## src/rtl/timer_ctrl.sv

```systemverilog
// Key sequencer for the hh:mm:ss.ms timer: per-key debounce, run/stop/set FSM, adjust pulses and blink.
// Build option: define TIMER_CTRL_AUTOREPEAT_EN to enable auto-repeat of held inc/dec keys in the set states.

module timer_ctrl_key #(
  parameter int DEB_MS = 20
) (
  input  logic clk,
  input  logic rst_N,
  input  logic tick_1ms,
  input  logic key_n,
  output logic deb,
  output logic press
);
  localparam logic [9:0] DEB_T = 10'(DEB_MS);

  logic       sync1_q, sync2_q;
  logic       deb_q, deb_d, deb_dly_q;
  logic [9:0] cnt_q, cnt_d, cnt_inc;

  always_comb begin
    deb_d   = deb_q;
    cnt_d   = cnt_q;
    cnt_inc = (cnt_q == '1) ? cnt_q : cnt_q + 10'd1;
    // deb_q holds the pressed level; sync2_q is still the raw active-low key
    if (~sync2_q == deb_q) cnt_d = '0;
    else if (tick_1ms) begin
      if (cnt_inc >= DEB_T) begin
        deb_d = ~deb_q;
        cnt_d = '0;
      end else cnt_d = cnt_inc;
    end
  end

  always_ff @(posedge clk or negedge rst_N) begin
    if (!rst_N) begin
      sync1_q   <= 1'b1;
      sync2_q   <= 1'b1;
      deb_q     <= 1'b0;
      deb_dly_q <= 1'b0;
      cnt_q     <= '0;
    end else begin
      sync1_q   <= key_n;
      sync2_q   <= sync1_q;
      deb_q     <= deb_d;
      deb_dly_q <= deb_q;
      cnt_q     <= cnt_d;
    end
  end

  assign deb   = deb_q;
  assign press = deb_q & ~deb_dly_q;
endmodule

module timer_ctrl #(
  parameter int DEB_MS     = 20,
  parameter int RPT_DLY_MS = 500,
  parameter int RPT_PER_MS = 100,
  parameter int BLINK_MS   = 250
) (
  input  logic       clk,
  input  logic       rst_N,
  input  logic       tick_1ms,
  input  logic [5:0] key_N,
  output logic       enable,
  output logic       mode,
  output logic       softrst_N,
  output logic       flag_incmin,
  output logic       flag_decmin,
  output logic       flag_inchour,
  output logic       flag_dechour,
  output logic [1:0] state,
  output logic       blink
);
  localparam int K_START = 0, K_CLR = 1, K_MODE = 2, K_SEL = 3, K_INC = 4, K_DEC = 5;
  localparam logic [9:0] BLINK_T = 10'(BLINK_MS);

  typedef enum logic [1:0] {IDLE = 2'b00, RUN = 2'b01, SET_MIN = 2'b10, SET_HOUR = 2'b11} state_e;

  logic [5:0] key_deb, key_press;

  for (genvar i = 0; i < 6; i++) begin : g_key
    timer_ctrl_key #(.DEB_MS(DEB_MS)) u_key (
      .clk(clk), .rst_N(rst_N), .tick_1ms(tick_1ms),
      .key_n(key_N[i]), .deb(key_deb[i]), .press(key_press[i])
    );
  end

  state_e     state_q, state_d;
  logic       mode_q, mode_d, softrst_q, softrst_d, enable_q, enable_d;
  logic       blink_q, blink_d;
  logic [9:0] bcnt_q, bcnt_d, bcnt_inc;
  logic [3:0] flags_q, flags_d;  // {dechour, inchour, decmin, incmin}
  logic       ctl_ev, inc_ev, dec_ev, rpt_inc, rpt_dec;

  // Control events; mode toggles independently of the priority chain.
  always_comb begin
    state_d   = state_q;
    mode_d    = mode_q ^ key_press[K_MODE];
    softrst_d = 1'b1;
    ctl_ev    = key_press[K_CLR] | key_press[K_START] | key_press[K_SEL];
    if (key_press[K_CLR]) softrst_d = 1'b0;
    else if (key_press[K_START]) state_d = (state_q == RUN) ? IDLE : RUN;
    else if (key_press[K_SEL]) begin
      case (state_q)
        IDLE, RUN: state_d = SET_MIN;
        SET_MIN:   state_d = SET_HOUR;
        default:   state_d = IDLE;
      endcase
    end
  end

`ifdef TIMER_CTRL_AUTOREPEAT_EN
  localparam logic [9:0] DLY_T = 10'(RPT_DLY_MS);
  localparam logic [9:0] PER_T = 10'(RPT_PER_MS);

  logic [9:0] rcnt_q, rcnt_d, rcnt_inc;
  logic       rrep_q, rrep_d, rpt_fire, held_inc, held_dec, unused_deb;

  assign held_inc   = key_deb[K_INC] & ~key_deb[K_DEC];
  assign held_dec   = key_deb[K_DEC] & ~key_deb[K_INC];
  assign unused_deb = ^key_deb[3:0];

  // rrep_q marks that the initial delay has elapsed and the shorter period applies
  always_comb begin
    rcnt_d   = rcnt_q;
    rrep_d   = rrep_q;
    rpt_fire = 1'b0;
    rcnt_inc = (rcnt_q == '1) ? rcnt_q : rcnt_q + 10'd1;
    if (!(state_q[1] && (held_inc || held_dec) && state_d == state_q)) begin
      rcnt_d = '0;
      rrep_d = 1'b0;
    end else if (tick_1ms) begin
      if (rcnt_inc >= (rrep_q ? PER_T : DLY_T)) begin
        rpt_fire = 1'b1;
        rcnt_d   = '0;
        rrep_d   = 1'b1;
      end else rcnt_d = rcnt_inc;
    end
  end

  always_ff @(posedge clk or negedge rst_N) begin
    if (!rst_N) begin
      rcnt_q <= '0;
      rrep_q <= 1'b0;
    end else begin
      rcnt_q <= rcnt_d;
      rrep_q <= rrep_d;
    end
  end

  assign rpt_inc = rpt_fire & held_inc;
  assign rpt_dec = rpt_fire & held_dec;
`else
  logic unused_rpt;
  assign unused_rpt = ^{RPT_DLY_MS, RPT_PER_MS, key_deb};
  assign rpt_inc    = 1'b0;
  assign rpt_dec    = 1'b0;
`endif

  always_comb begin
    inc_ev   = key_press[K_INC] | rpt_inc;
    dec_ev   = key_press[K_DEC] | rpt_dec;
    flags_d  = '0;
    if (!ctl_ev && (inc_ev ^ dec_ev)) begin
      case (state_q)
        SET_MIN:  flags_d = {2'b00, dec_ev, inc_ev};
        SET_HOUR: flags_d = {dec_ev, inc_ev, 2'b00};
        default:  flags_d = '0;
      endcase
    end
    // flags force enable so the timer sees the adjust in the same cycle
    enable_d = (state_q == RUN && tick_1ms) || (|flags_d);

    blink_d  = blink_q;
    bcnt_d   = bcnt_q;
    bcnt_inc = (bcnt_q == '1) ? bcnt_q : bcnt_q + 10'd1;
    if (!state_d[1]) begin
      blink_d = 1'b0;
      bcnt_d  = '0;
    end else if (state_d != state_q) begin
      blink_d = 1'b1;
      bcnt_d  = '0;
    end else if (tick_1ms) begin
      if (bcnt_inc >= BLINK_T) begin
        blink_d = ~blink_q;
        bcnt_d  = '0;
      end else bcnt_d = bcnt_inc;
    end
  end

  always_ff @(posedge clk or negedge rst_N) begin
    if (!rst_N) begin
      state_q   <= IDLE;
      mode_q    <= 1'b0;
      softrst_q <= 1'b1;
      enable_q  <= 1'b0;
      flags_q   <= '0;
      blink_q   <= 1'b0;
      bcnt_q    <= '0;
    end else begin
      state_q   <= state_d;
      mode_q    <= mode_d;
      softrst_q <= softrst_d;
      enable_q  <= enable_d;
      flags_q   <= flags_d;
      blink_q   <= blink_d;
      bcnt_q    <= bcnt_d;
    end
  end

  assign state        = state_q;
  assign mode         = mode_q;
  assign softrst_N    = softrst_q;
  assign enable       = enable_q;
  assign blink        = blink_q;
  assign flag_incmin  = flags_q[0];
  assign flag_decmin  = flags_q[1];
  assign flag_inchour = flags_q[2];
  assign flag_dechour = flags_q[3];
endmodule
```

## config.mk

```make
export PLATFORM = ihp-sg13g2
export DESIGN_NAME = timer_ctrl
export DESIGN_NICKNAME = d
export VERILOG_FILES = /design/src/rtl/timer_ctrl.sv
export SDC_FILE = /design/constraint.sdc
export NUM_CORES = 1
export LEC_CHECK = 0
export ABC_AREA = 1
export BUFFER_PORTS_ARGS = -buffer_cell sg13g2_buf_2
export CORE_ASPECT_RATIO = 0.7
export CORE_MARGIN = 20
export CORE_UTILIZATION = 40
export DETAILED_ROUTE_END_ITERATION = 6
export GPL_TIMING_DRIVEN = 0
export PLACE_DENSITY_LB_ADDON = 0.15
export SLEW_MARGIN = 30
export SYNTH_ARGS = -nofsm -noshare
export SYNTH_HDL_FRONTEND = slang
export SYNTH_SLANG_ARGS = --single-unit
export TNS_END_PERCENT = 30
```

## constraint.sdc

```tcl
create_clock -name clk -period 0.9 [get_ports clk]
set_input_delay 0.135 -clock clk [delete_from_list [all_inputs] [get_ports clk]]
set_output_delay 0.135 -clock clk [all_outputs]
set_load 0.01 [all_outputs]
```

# Word-level counts from Yosys, hierarchy flattened
# Cells that the tools add are included.
# totals
regBits,104
in_bits,9
elab_cells,166
# op_classes
add_sub_neg,7
magnitude_cmp,7
eq_ne,19
muxes,41
bitwise_logic,35
reduce_logical,20
# ops
cell,n
2-to-1 mux 10 bit,29
adder 10 x 1 -> 10 bit (second input constant),7
equality test 10 bit (second input constant),7
greater-or-equal comparator 10 x 5 -> 1 bit (second input constant),6
NOT 1 bit,25
AND reduction 3 bit,6
nonzero test 2 bit,6
greater-or-equal comparator 10 x 8 -> 1 bit (second input constant),1
one-hot mux 4 bit (2 select lines),1
AND 1 bit,6
equality test 1 bit,6
2-to-1 mux 1 bit,6
2-to-1 mux 2 bit,3
equality test 2 bit (second input constant),2
2-to-1 mux 4 bit,1
one-hot mux 2 bit (2 select lines),1
OR reduction 4 bit,1
!= test 3 x 1 -> 1 bit (second input constant),1
!= test 3 x 2 -> 1 bit (second input constant),1
equality test 2 x 1 -> 1 bit (second input constant),1
logical AND 1 bit,2
zero test 2 bit,1
!= test 2 bit,1
bitwise OR 1 bit,2
5 further kinds,6

# Depth between registers and ports, before layout
# Gate-level depths: netlist of run 1.
# depth
ltp_word,9
ltp_mapped,11
depth_no_buf,11

# Cells and area by module
# From an unflattened synthesis of run 1, not the netlist that was laid out.
# hier_totals
cells_unflattened,410
hier_area_um2,6303.2
# by_module_without_submodules
module,n_inst,cells_per_inst,area_each_um2,seq_area_each_um2
timer_ctrl_key,6,50,769.3,440.9
timer_ctrl,1,110,1687.4,881.8

# Least setup slack after synthesis of run 1
# OpenSTA, ideal clock, no wires.
# synth_path
path_type,register to register
start,register bcnt_q[0]
end,"register blink_q, in the netlist blink"
setup_ps,119
t_arrival_ps,868
t_required_ps,781
path_slack_ps,-87
path_stages_with_launch,12
n_path_buf,0
cell_sequence,dfrbpq_1 -> nand2_2 -> nor3_2 -> nand2_2 -> nand2_1 -> nand2_2 -> nor2_2 -> nor2_2 -> nor2_2 -> inv_2 -> nand2_1 -> nand2_1
# synth_between
elab_chain_len,5
elab_cells_between_ends,6
# synth_lines
item,line,rtl
from (decl),91,"logic [9:0] bcnt_q, bcnt_d, bcnt_inc;"
from (signal assigned),207,bcnt_q <= bcnt_d;
adder 10 x 1 -> 10 bit or equality test 10 bit (tied branches),176,bcnt_inc = (bcnt_q == '1) ? bcnt_q : bcnt_q + 10'd1;
2-to-1 mux 10 bit *,176,
greater-or-equal comparator 10 x 8 -> 1 bit *,184,if (bcnt_inc >= BLINK_T) begin
!= test 3 x 1 -> 1 bit (no line) *,--,
AND reduction 2 bit (no line) *,--,
to (signal assigned),206,blink_q <= blink_d;
to (decl),90,"logic blink_q, blink_d;"
# Mark *: on every way between the ends. The rest lies on a longest branch, timed or not.
# A chain may end at the register's enable or synchronous reset.

# Final worst setup path of run 1
# layout_path
start,register bcnt_q[1]
end,register bcnt_q[0]
# layout_between
elab_chain_len,7
elab_cells_between_ends,8
# layout_lines
item,line,rtl
adder 10 x 1 -> 10 bit or equality test 10 bit (tied branches),176,
2-to-1 mux 10 bit *,176,
greater-or-equal comparator 10 x 8 -> 1 bit,184,
2-to-1 mux 10 bit *,184,
2-to-1 mux 10 bit *,183,end else if (tick_1ms) begin
2-to-1 mux 10 bit *,180,end else if (state_d != state_q) begin
2-to-1 mux 10 bit *,177,if (!state_d[1]) begin
# Mark *: on every way between the ends. The rest lies on a longest branch, timed or not. The select of a mux whose other input is x is not followed.

==> impl_metrics.yaml, run 1 <==
sta:
  timing.final.crit_share_pct: 122
  drv_fanout: 1
  final_max_slew_viol_count: 0
  rsz0062_at_grt: "yes"
  slew_headroom_pct: 90.6
  finalSetupTns_ns: -1.60
  final.setup_skew_ns: 0.00585
  hold_violations: 0
  setup_violations: 13
  max_freq_ghz: 0.912
  period_minus_slack_ns: 1.10
  setup_slack_ns: -0.197
  worst_slew_pin_slew_ns: 0.235
layout:
  fillers: 740
  final_util_pct: 53.9
  final_layout_size_suffix_gt1_share_pct: 27.4
  layout.nets: 423
  antenna_cells: 0
  area_delta_synth_final_pct: 26.3
yosys:
  synth.area.top_cells: "dfrbpq_1 (61%), nand2_1 (5.4%), inv_1 (5.4%)"
  ys_seq_area_share_pct: 61.0
  syn_nets: 347
  syn_inst: 338
  netlist.area_leader.share_pct: 61.0
  ys.flop_type: "dfrbpq_1"
  synth_area_per_cell_sq_um: 17.1
  ys_types: 27
  yosysWarnings: 1
  netlist_area_sq_mm: 0.00578
  synth_common_cells: "dfrbpq_1 (72), inv_1 (57), nand2_1 (43)"
  yosys.area.top_type: "dfrbpq_1"
  yosysMostFrequentCell: "dfrbpq_1"
  ys_ff_latch: 72
detailed_routing:
  routed_wirelength_um: 8490
  viasPerCell: 5.38
  dr.pass1.iters: 4
  dr_total_vias: 2258
  dr.first_iter.drc_count: 93
  ant_nets: 0
  wire_per_inst_um: 20.2
  drc: 0
worst_setup_path:
  cp_data_arrival_time_ns: 1.27
  r2r_end: "bcnt_q[0]"
  crit_family: "simple AND/OR/NAND/NOR gates"
  rr_worst_depth: 11
  rrSetupSlack_ns: -0.20
  cp_cell_sequence: "nand2_2 > buf_1 > nand2_1 > nand2_1 > nand2_1 > nand3_1 > nor2_2 > nor2_2 > nor2_2 > buf_1 > nor2_1"
  path_class: "reg -> reg"
  crit_slowest_cell: "dfrbpq_2"
  startpoint_type: "flop"
  cp-end-kind: "flop"
  cpPeakStageDelay_ns: 0.20
  required_ns: 1.07
  cp_max_fo: 5
  reg2reg_from: "bcnt_q[1]"
  critPathBufInv: 2
min_path:
  hp-start: "tick_1ms"
  hold_depth: 4
  worst_hold_path.endpoint: "g_key[2].u_key.cnt_q[1]"
  hp-class: "in -> reg"
clocking:
  cts_made_buffers: 17
  cts_tree: "done"
  clk_path_buf_depth: 2
  cts.clk_slew.worst_paths_ns: 0.03
  cts.sinks: 72
  cts-root-buf: "buf_8"
  htree_levels: 4
  clk_latency_ns: 0.29
global_route:
  grt_pass1_wl_um: 13600
  overflow: 0
  antenna_found_initial: 0
  grt_pass1_vias: 2416
  grt_start_max_net_pins: 17
  grtUsageTotal_pct: 4.67
placement:
  dp_hpwl_um: 5770
  globalplace.congestion: 0.473
  numPortBuffers: 17
  pre_cts_ws_ns: -0.436
power_and_ir_drop:
  leakagePower_nw: 439
  cellPowerDensity_mw_per_mm2: 1150
  p_comb_share_pct: 2.8
  irDropWorstVdd_mv: 56.8
  internal_power_mw: 7.16
  p_switching_mw: 1.24
  p_clk_share_pct: 44.7
  swShare_pct: 14.8
  power_frac_seq_pct: 52.5
floorplan:
  core_area_sq_mm: 0.0136
  num_rows: 25
  die_w_um: 184
  die_y_um: 141
  die_area_sq_mm: 0.0258
  io_pins: 19
  initial_core_util_pct: 42.6
  tapCellCount: 0
run:
  max-cap-violations: 0
status:
  status: "finished, violations left"
  violations: "fanout limit, setup timing"
## layout by cell type, fill, tap and decap left out
cell type / count
buf_8: 3
dfrbpq_1: 64
a21oi_2: 1
inv_1: 60
dfrbpq_2: 8
nand2b_1: 3
nand3_1: 7
buf_16: 16
and2_1: 2
xor2_1: 4
nor2b_2: 2
dlygate4sd3_1: 6
xnor2_1: 12
a21oi_1: 28
mux2_1: 2
o21ai_1: 2
nor3_2: 14
nand3b_1: 5
nand2_1: 31
buf_2: 23
nand4_1: 1
inv_2: 8
nand2b_2: 4
nand2_2: 17
buf_1: 29
nor2_1: 30
nor4_2: 1
nor2b_1: 1
nor2_2: 16
nor3_1: 18
inv_4: 2
## cell type report
type                    instances  area, sq um  area share (%)
repair buffers                 57          524            7.17
clock buffers                  17          749            10.3
inverters                      62          363            4.97
flip-flops and latches         72         3540            48.5
multi-input cells             201         2050            28.0
clock inverters                 8         43.5           0.596
plain buffers                   3         39.9           0.546
## sequential cells by signal, summed over array words and instances, names as in the netlist
signal,cells
g_key.u_key.cnt_q,30
bcnt_q,8
g_key.u_key.deb,6
g_key.u_key.deb_dly_q,6
g_key.u_key.sync1_q,6
g_key.u_key.sync2_q,6
flags_q,4
state,2
blink,1
enable,1
mode,1
softrst_N,1
## timing repair
action,4_1_cts,5_1_grt
hold buffers,6,0
pin swaps,16,14
resized for setup,16,36
endpoints found under the hold margin,6,0
endpoints found under the setup margin,23,40
setup buffers,15,6
## power by group through the flow
stage / Sequential [mW] / Clock (mW) / Combinational (mW)
floorplan: 4.43 / 0 / 0.113
finish: 4.41 / 3.75 / 0.234
global placement: 4.44 / 0 / 0.189
detailed placement: 4.44 / 0 / 0.204
CTS: 4.41 / 3.82 / 0.224
global route: 4.41 / 3.93 / 0.262
## how the worst max path moves through the flow
stage,startpoint,cells past startpoint,to
after floorplan,g_key[1].u_key.deb,11,bcnt_q[4]
final,bcnt_q[1],11,bcnt_q[0]
after global routing,bcnt_q[1],8,bcnt_q[0]
after detailed placement,tick_1ms,7,g_key[4].u_key.cnt_q[2]
after global placement,rst_N,1,g_key[5].u_key.cnt_q[3]
after CTS,bcnt_q[1],11,blink
## per-stage QoR
| stage | area, sq um | hold WS, ns | std cells | total power, mW |
|---|---|---|---|---|
| CTS | 7090 | 0.0799 | 414 | 8.45 |
| global placement | 5940 | 0.184 | 355 | 4.63 |
| detailed placement | 6040 | 0.184 | 368 | 4.64 |
| global route | 7310 | 0.114 | 420 | 8.61 |
| finish | 7310 | 0.108 | 420 | 8.40 |
| floorplan | 5790 | 0.184 | 338 | 4.55 |
## logic make-up (layout without fill, tap and decap cells)
group / after synthesis / count (layout) / synth area share [%]
AO/OA/AOI/OAI: 31 / 31 / 4.96
XOR/XNOR: 16 / 16 / 4.02
buffers and inverters: 65 / 147 / 6.81
flip-flops: 72 / 72 / 61.0
multiplexers: 2 / 2 / 0.627
AND/OR/NAND/NOR: 152 / 152 / 22.6
## metal layers
metal / vias to the layer above / global-route usage, % / wire length, um
Metal2: 979 / 10.0 / 4390
Metal1: 1272 / - / -
Metal3: 7 / 8.76 / 4090
Metal4: 0 / 0 / 15
Metal5: - / 0 / 0
## worst register-to-register path, delay by kind of cell (launching register included)
family,cells,stage delay (ns)
buf+inv,2,0.18
simple gates,9,0.59
flops,1,0.20
Power figures use the tool's default switching activity.
==> run 2: changes to the inputs <==
--- a/config.mk
+++ b/config.mk
@@ -12,7 +12,8 @@
 export CORE_UTILIZATION = 40
 export DETAILED_ROUTE_END_ITERATION = 6
 export GPL_TIMING_DRIVEN = 0
-export PLACE_DENSITY_LB_ADDON = 0.15
+export HOLD_SLACK_MARGIN = 0.15
+export PLACE_DENSITY = 0.62
 export SLEW_MARGIN = 30
 export SYNTH_ARGS = -nofsm -noshare
 export SYNTH_HDL_FRONTEND = slang
==> constraint.sdc (replaced) <==
create_clock -name clk -period 0.9 [get_ports clk]
set_input_delay 0 -clock clk [delete_from_list [all_inputs] [get_ports clk]]
set_output_delay 0 -clock clk [all_outputs]
set_load 0.01 [all_outputs]
==> run 2 against run 1 <==
Net effect: critical path type unchanged; register-to-register slack got worse by 0.04 ns; die area stayed put; power grew 1.7%; routed wire length increased by 8.1%; largest power group unchanged; via count up 5.8%; the flow still finishes with violations (fanout limit, setup timing); worst setup slack worse by 0.041 ns; combinational power increased by 4%; core utilization is 1.2 points higher.
==> impl_metrics.yaml, run 2 (same netlist as run 1, synthesis figures left out) <==
status:
  status: "finished, violations left"
  violations: "fanout limit, setup timing"
worst_setup_path:
  crit_family: "simple AND/OR/NAND/NOR gates"
  reg2reg_from: "bcnt_q[1]"
  cp-end-kind: "flop"
  rr_worst_depth: 10
  path_class: "reg -> reg"
  path_common_cell: "nor2_2"
  crit_cells: 10
  startpoint_type: "flop"
  critPathBufInv: 1
  cp_cell_sequence: "nand2_2 > nor3_2 > nand3_1 > nand2_2 > nor2_2 > nor2_2 > nor2_2 > inv_2 > nand2_2 > nor2_2"
  r2r_end: "bcnt_q[4]"
  rrSetupSlack_ns: -0.24
  cp_data_arrival_time_ns: 1.31
  required_ns: 1.07
  crit_slowest_cell: "dfrbpq_2"
  cp_max_fo: 5
  cpPeakStageDelay_ns: 0.20
power_and_ir_drop:
  power_frac_seq_pct: 51.6
  internal_power_mw: 7.25
  leakagePower_nw: 434
  swShare_pct: 15.0
  p_comb_share_pct: 2.9
  power_mw: 8.54
  p_switching_mw: 1.28
  cellPowerDensity_mw_per_mm2: 1140
  p_clk_share_pct: 45.5
  irDropWorstVdd_mv: 10.2
layout:
  fillers: 732
  antenna_cells: 0
  final_cell_mix: "dfrbpq_1 (66), inv_1 (62), buf_1 (46)"
  max_flop_register: "g_key.u_key.cnt_q"
  reg.largest.list: "g_key.u_key.cnt_q x30, bcnt_q x8"
  largest_reg_flops: 30
  layout.nets: 440
  final_common_cell: "dfrbpq_1"
  area_delta_synth_final_pct: 29.2
  final_layout_size_suffix_gt1_share_pct: 22.7
floorplan:
  num_rows: 25
  io_pins: 19
  die_y_um: 141
  die_area_sq_mm: 0.0258
  initial_core_util_pct: 42.6
  tapCellCount: 0
  core_area_sq_mm: 0.0136
  die_w_um: 184
detailed_routing:
  wire_per_inst_um: 20.7
  viasPerCell: 5.38
  dr.first_iter.drc_count: 102
  drc: 0
  dr_total_vias: 2390
  routed_wirelength_um: 9180
  ant_nets: 0
  dr.pass1.iters: 4
global_route:
  grtUsageTotal_pct: 5.05
  grt_pass1_vias: 2447
  antenna_found_initial: 0
  grt_pass1_wl_um: 14500
  overflow: 0
  grt_start_max_net_pins: 17
sta:
  worst_slew_pin_slew_ns: 0.260
  setup_slack_ns: -0.238
  max_freq_ghz: 0.879
  hold_violations: 0
  slew_headroom_pct: 89.6
  rsz0062_at_grt: "yes"
  period_minus_slack_ns: 1.14
  setup_violations: 21
  finalSetupTns_ns: -2.16
  timing.final.crit_share_pct: 126
  final.setup_skew_ns: 0.00890
  drv_fanout: 1
  final_max_slew_viol_count: 0
placement:
  dp_hpwl_um: 6010
  globalplace.congestion: 0.473
  numPortBuffers: 17
clocking:
  clk_path_buf_depth: 2
  cts.sinks: 72
  clk_latency_ns: 0.30
  cts.clk_slew.worst_paths_ns: 0.03
  cts-root-buf: "buf_8"
  cts_made_buffers: 17
  cts_tree: "done"
  htree_levels: 4
min_path:
  hp-class: "in -> async"
run:
  max-cap-violations: 0
## run 2: cell count changes in the layout (fill, tap and decap cells not counted), sizes merged
cell,delta
buf,+18
dlygate4sd3,+6
## run 2: layout make-up
class / count / area (sq um) / share of cell area [%]
flip-flops and latches: 72 / 3540 / 47.4
clock inverters: 8 / 43.5 / 0.583
plain buffers: 3 / 39.9 / 0.534
multi-input cells: 201 / 1990 / 26.7
inverters: 62 / 363 / 4.86
repair buffers: 74 / 695 / 9.30
clock buffers: 24 / 800 / 10.7
## run 2: worst max-delay path by stage
stage	from	end
after floorplan	g_key[1].u_key.deb	bcnt_q[4]
after global placement	rst_N	g_key[5].u_key.cnt_q[2]
after detailed placement	tick_1ms	g_key[1].u_key.cnt_q[2]
after CTS	g_key[1].u_key.deb	bcnt_q[7]
after global routing	bcnt_q[1]	blink
final	bcnt_q[1]	bcnt_q[4]
## run 2: through the flow
stage	cell area (sq um)	hold WS [ns]	cells	worst slack, ns	util (%)
after global placement	5940	0.108	355	-0.256	43.8
after global routing	7470	0.156	444	-0.288	55.1
after detailed placement	6040	0.110	369	-0.291	44.6
after CTS	7310	-0.0599	438	-0.182	53.9
after floorplan	5790	0.0508	338	-0.0608	-
final	7470	0.135	444	-0.238	55.1
## run 2: repair_timing
| item | 4_1_cts | 5_1_grt |
|---|---|---|
| setup endpoints to repair | 22 | 44 |
| endpoints found under the hold margin | 37 | 17 |
| resized for setup | 16 | 22 |
| pin swaps | 15 | 21 |
| hold buffers | 9 | 3 |
| setup buffers | 30 | 10 |
## run 2: power by group through the flow
stage                     logic (mW)  registers, mW  clock network [mW]
final                          0.243           4.41                3.89
after CTS                      0.232           4.41                3.96
after floorplan                0.113           4.43                   0
after global placement         0.187           4.44                   0
after detailed placement       0.206           4.44                   0
after global routing           0.272           4.41                4.09
## run 2: per-layer routing
metal	wire length [um]	global-route usage (%)	up-vias	part of all wire [%]
Metal1	-	-	1322	-
Metal2	5000	12.4	1038	54
Metal5	0	0	-	0
Metal4	174	0	0	1.9
Metal3	4010	8.33	30	44
## run 2: worst min-delay path, delay by kind of cell
family / cells / cell delay, ns
buffers and inverters: 3 / 0.30
==> run 3: changes to the inputs <==
--- a/config.mk
+++ b/config.mk
@@ -8,12 +8,12 @@
 export ABC_AREA = 1
 export BUFFER_PORTS_ARGS = -buffer_cell sg13g2_buf_2
 export CORE_ASPECT_RATIO = 0.7
-export CORE_MARGIN = 20
 export CORE_UTILIZATION = 40
 export DETAILED_ROUTE_END_ITERATION = 6
 export GPL_TIMING_DRIVEN = 0
 export HOLD_SLACK_MARGIN = 0.15
 export PLACE_DENSITY = 0.62
+export RECOVER_POWER = 50
 export SLEW_MARGIN = 30
 export SYNTH_ARGS = -nofsm -noshare
 export SYNTH_HDL_FRONTEND = slang
==> run 3 against run 2 <==
Net effect: final cell count decreased by 0.68%; critical path depth unchanged; register-to-register slack improved by 0.03 ns; sequential share of layout area decreased by 0.083 points; the flow still finishes with violations (fanout limit, setup timing).
==> impl_metrics.yaml, run 3 (same netlist as run 1, synthesis figures left out) <==
status:
  status: "finished, violations left"
  violations: "fanout limit, setup timing"
power_and_ir_drop:
  p_clk_share_pct: 45.4
  power_frac_seq_pct: 51.7
  cellPowerDensity_mw_per_mm2: 1140
  irDropWorstVdd_mv: 25.6
  swShare_pct: 15.0
  internal_power_mw: 7.25
  leakagePower_nw: 465
  p_switching_mw: 1.28
  power_mw: 8.53
  p_comb_share_pct: 2.9
worst_setup_path:
  path_class: "reg -> reg"
  cp_max_fo: 5
  cp_data_arrival_time_ns: 1.27
  startpoint_type: "flop"
  reg2reg_from: "g_key[1].u_key.deb"
  cp-end-kind: "flop"
  required_ns: 1.06
  cp-startpoint: "g_key[1].u_key.deb"
  rr_worst_depth: 10
placement:
  globalplace.congestion: 0.450
  postPlaceCellArea_sq_mm: 0.00604
  dp_hpwl_um: 5640
  numPortBuffers: 17
  place_inst: 369
floorplan:
  num_rows: 26
  die_area_sq_mm: 0.0242
  core_area_sq_mm: 0.0141
  die_y_um: 136
  die_w_um: 179
  tapCellCount: 0
  io_pins: 19
  initial_core_util_pct: 41.1
sta:
  final.setup_skew_ns: 0.00481
  setup_violations: 19
  rsz0062_at_grt: "yes"
  hold_violations: 0
  period_minus_slack_ns: 1.11
  drv_fanout: 1
  setup_slack_ns: -0.206
  hold_slack_ns: 0.175
  final_max_slew_viol_count: 0
  max_freq_ghz: 0.904
  worst_slew_pin_slew_ns: 0.268
  slew_headroom_pct: 89.3
  timing.final.crit_share_pct: 123
detailed_routing:
  dr_total_vias: 2395
  ant_nets: 0
  dr.pass1.iters: 4
  metal2_length_um: 4810
  wl_metal4_um: 145
  viasPerCell: 5.43
  dr.first_iter.drc_count: 143
  routed.top_layer: "Metal4"
  route.metal3.wl_um: 3770
  routed_wirelength_um: 8730
  wire_per_inst_um: 19.8
  drc: 0
clocking:
  cts.sinks: 72
  cts_made_buffers: 17
  htree_levels: 4
  clk_latency_ns: 0.29
  clk_path_buf_depth: 2
  cts_tree: "done"
  cts.clk_slew.worst_paths_ns: 0.03
  cts-root-buf: "buf_8"
min_path:
  hp-start: "key_N[1]"
  hold_depth: 3
  hp-class: "in -> reg"
global_route:
  antenna_found_initial: 0
  overflow: 0
  grt_pass1_vias: 2382
  grt_pass1_wl_um: 13900
  grtUsageTotal_pct: 5.10
  grt_start_max_net_pins: 17
layout:
  fillers: 764
  max_flop_register: "g_key.u_key.cnt_q"
  final_cell_mix: "dfrbpq_1 (68), inv_1 (60), buf_1 (49)"
  final_util_pct: 53.2
  area_delta_synth_final_pct: 29.3
  final_common_cell: "dfrbpq_1"
  layout.nets: 437
  antenna_cells: 0
  reg.largest.list: "g_key.u_key.cnt_q x30, bcnt_q x8"
  design_area_sq_mm: 0.00748
  largest_reg_flops: 30
  final-instance-count-excl-fill: 441
  final_layout_size_suffix_gt1_share_pct: 24.7
run:
  max-cap-violations: 0
## run 3: area by class of cell
type	count	area [sq um]	share of cell area, %
plain buffers	3	39.9	0.534
multi-input cells	201	2050	27.4
clock inverters	8	43.5	0.582
repair buffers	71	648	8.66
inverters	62	363	4.85
clock buffers	24	800	10.7
flip-flops and latches	72	3530	47.3
## run 3: repair_timing
| item | 4_1_cts | 5_1_grt |
|---|---|---|
| gates resized for setup | 16 | 34 |
| hold buffers | 9 | 1 |
| endpoints found under the hold margin | 39 | 19 |
| endpoints found under the setup margin | 17 | 39 |
| pin swaps | 13 | 14 |
| setup buffers | 25 | 10 |
## run 3: worst paths after layout
kind | endpoint | slack (ns)
setup reg to reg | bcnt_q[5] | -0.21
min in group asynchronous | g_key[4].u_key.cnt_q[2] | 0.20
hold reg to reg | g_key[1].u_key.sync2_q | 0.19
hold / removal | g_key[1].u_key.sync1_q | 0.18
max in group asynchronous | g_key[1].u_key.deb | 0.29
setup / recovery | bcnt_q[5] | -0.21
## run 3: worst max-delay path, stage by stage (launching register included)
cell and delay, ns:
dfrbpq_2 0.20, inv_4 0.03, nor2_2 0.12, nor2_2 0.08, nand2_2 0.05, a21oi_2 0.09, nand2b_2 0.09, nand2b_2 0.10
buf_1 0.09, and2_1 0.07, nor3_1 0.06
## run 3: metrics by stage
step                      setup WS (ns)  setup TNS [ns]
after global routing             -0.285           -4.05
after detailed placement         -0.292           -5.05
after CTS                        -0.184           -1.68
after global placement           -0.253          -19.09
after floorplan                 -0.0608          -0.318
final                            -0.206           -2.02
## run 3: power by group through the flow
stage,logic [mW],clock network (mW),registers (mW)
2_1_floorplan,0.113,0,4.43
3_3_place_gp,0.186,0,4.44
3_5_place_dp,0.203,0,4.44
4_1_cts,0.231,3.93,4.41
5_1_grt,0.275,4.08,4.41
6_report,0.245,3.87,4.41
## run 3: routing by layer
layer / GRT usage [%] / vias to the layer above
Metal5: 0 / -
Metal1: - / 1310
Metal3: 8.45 / 28
Metal2: 12.4 / 1057
Metal4: 0 / 0
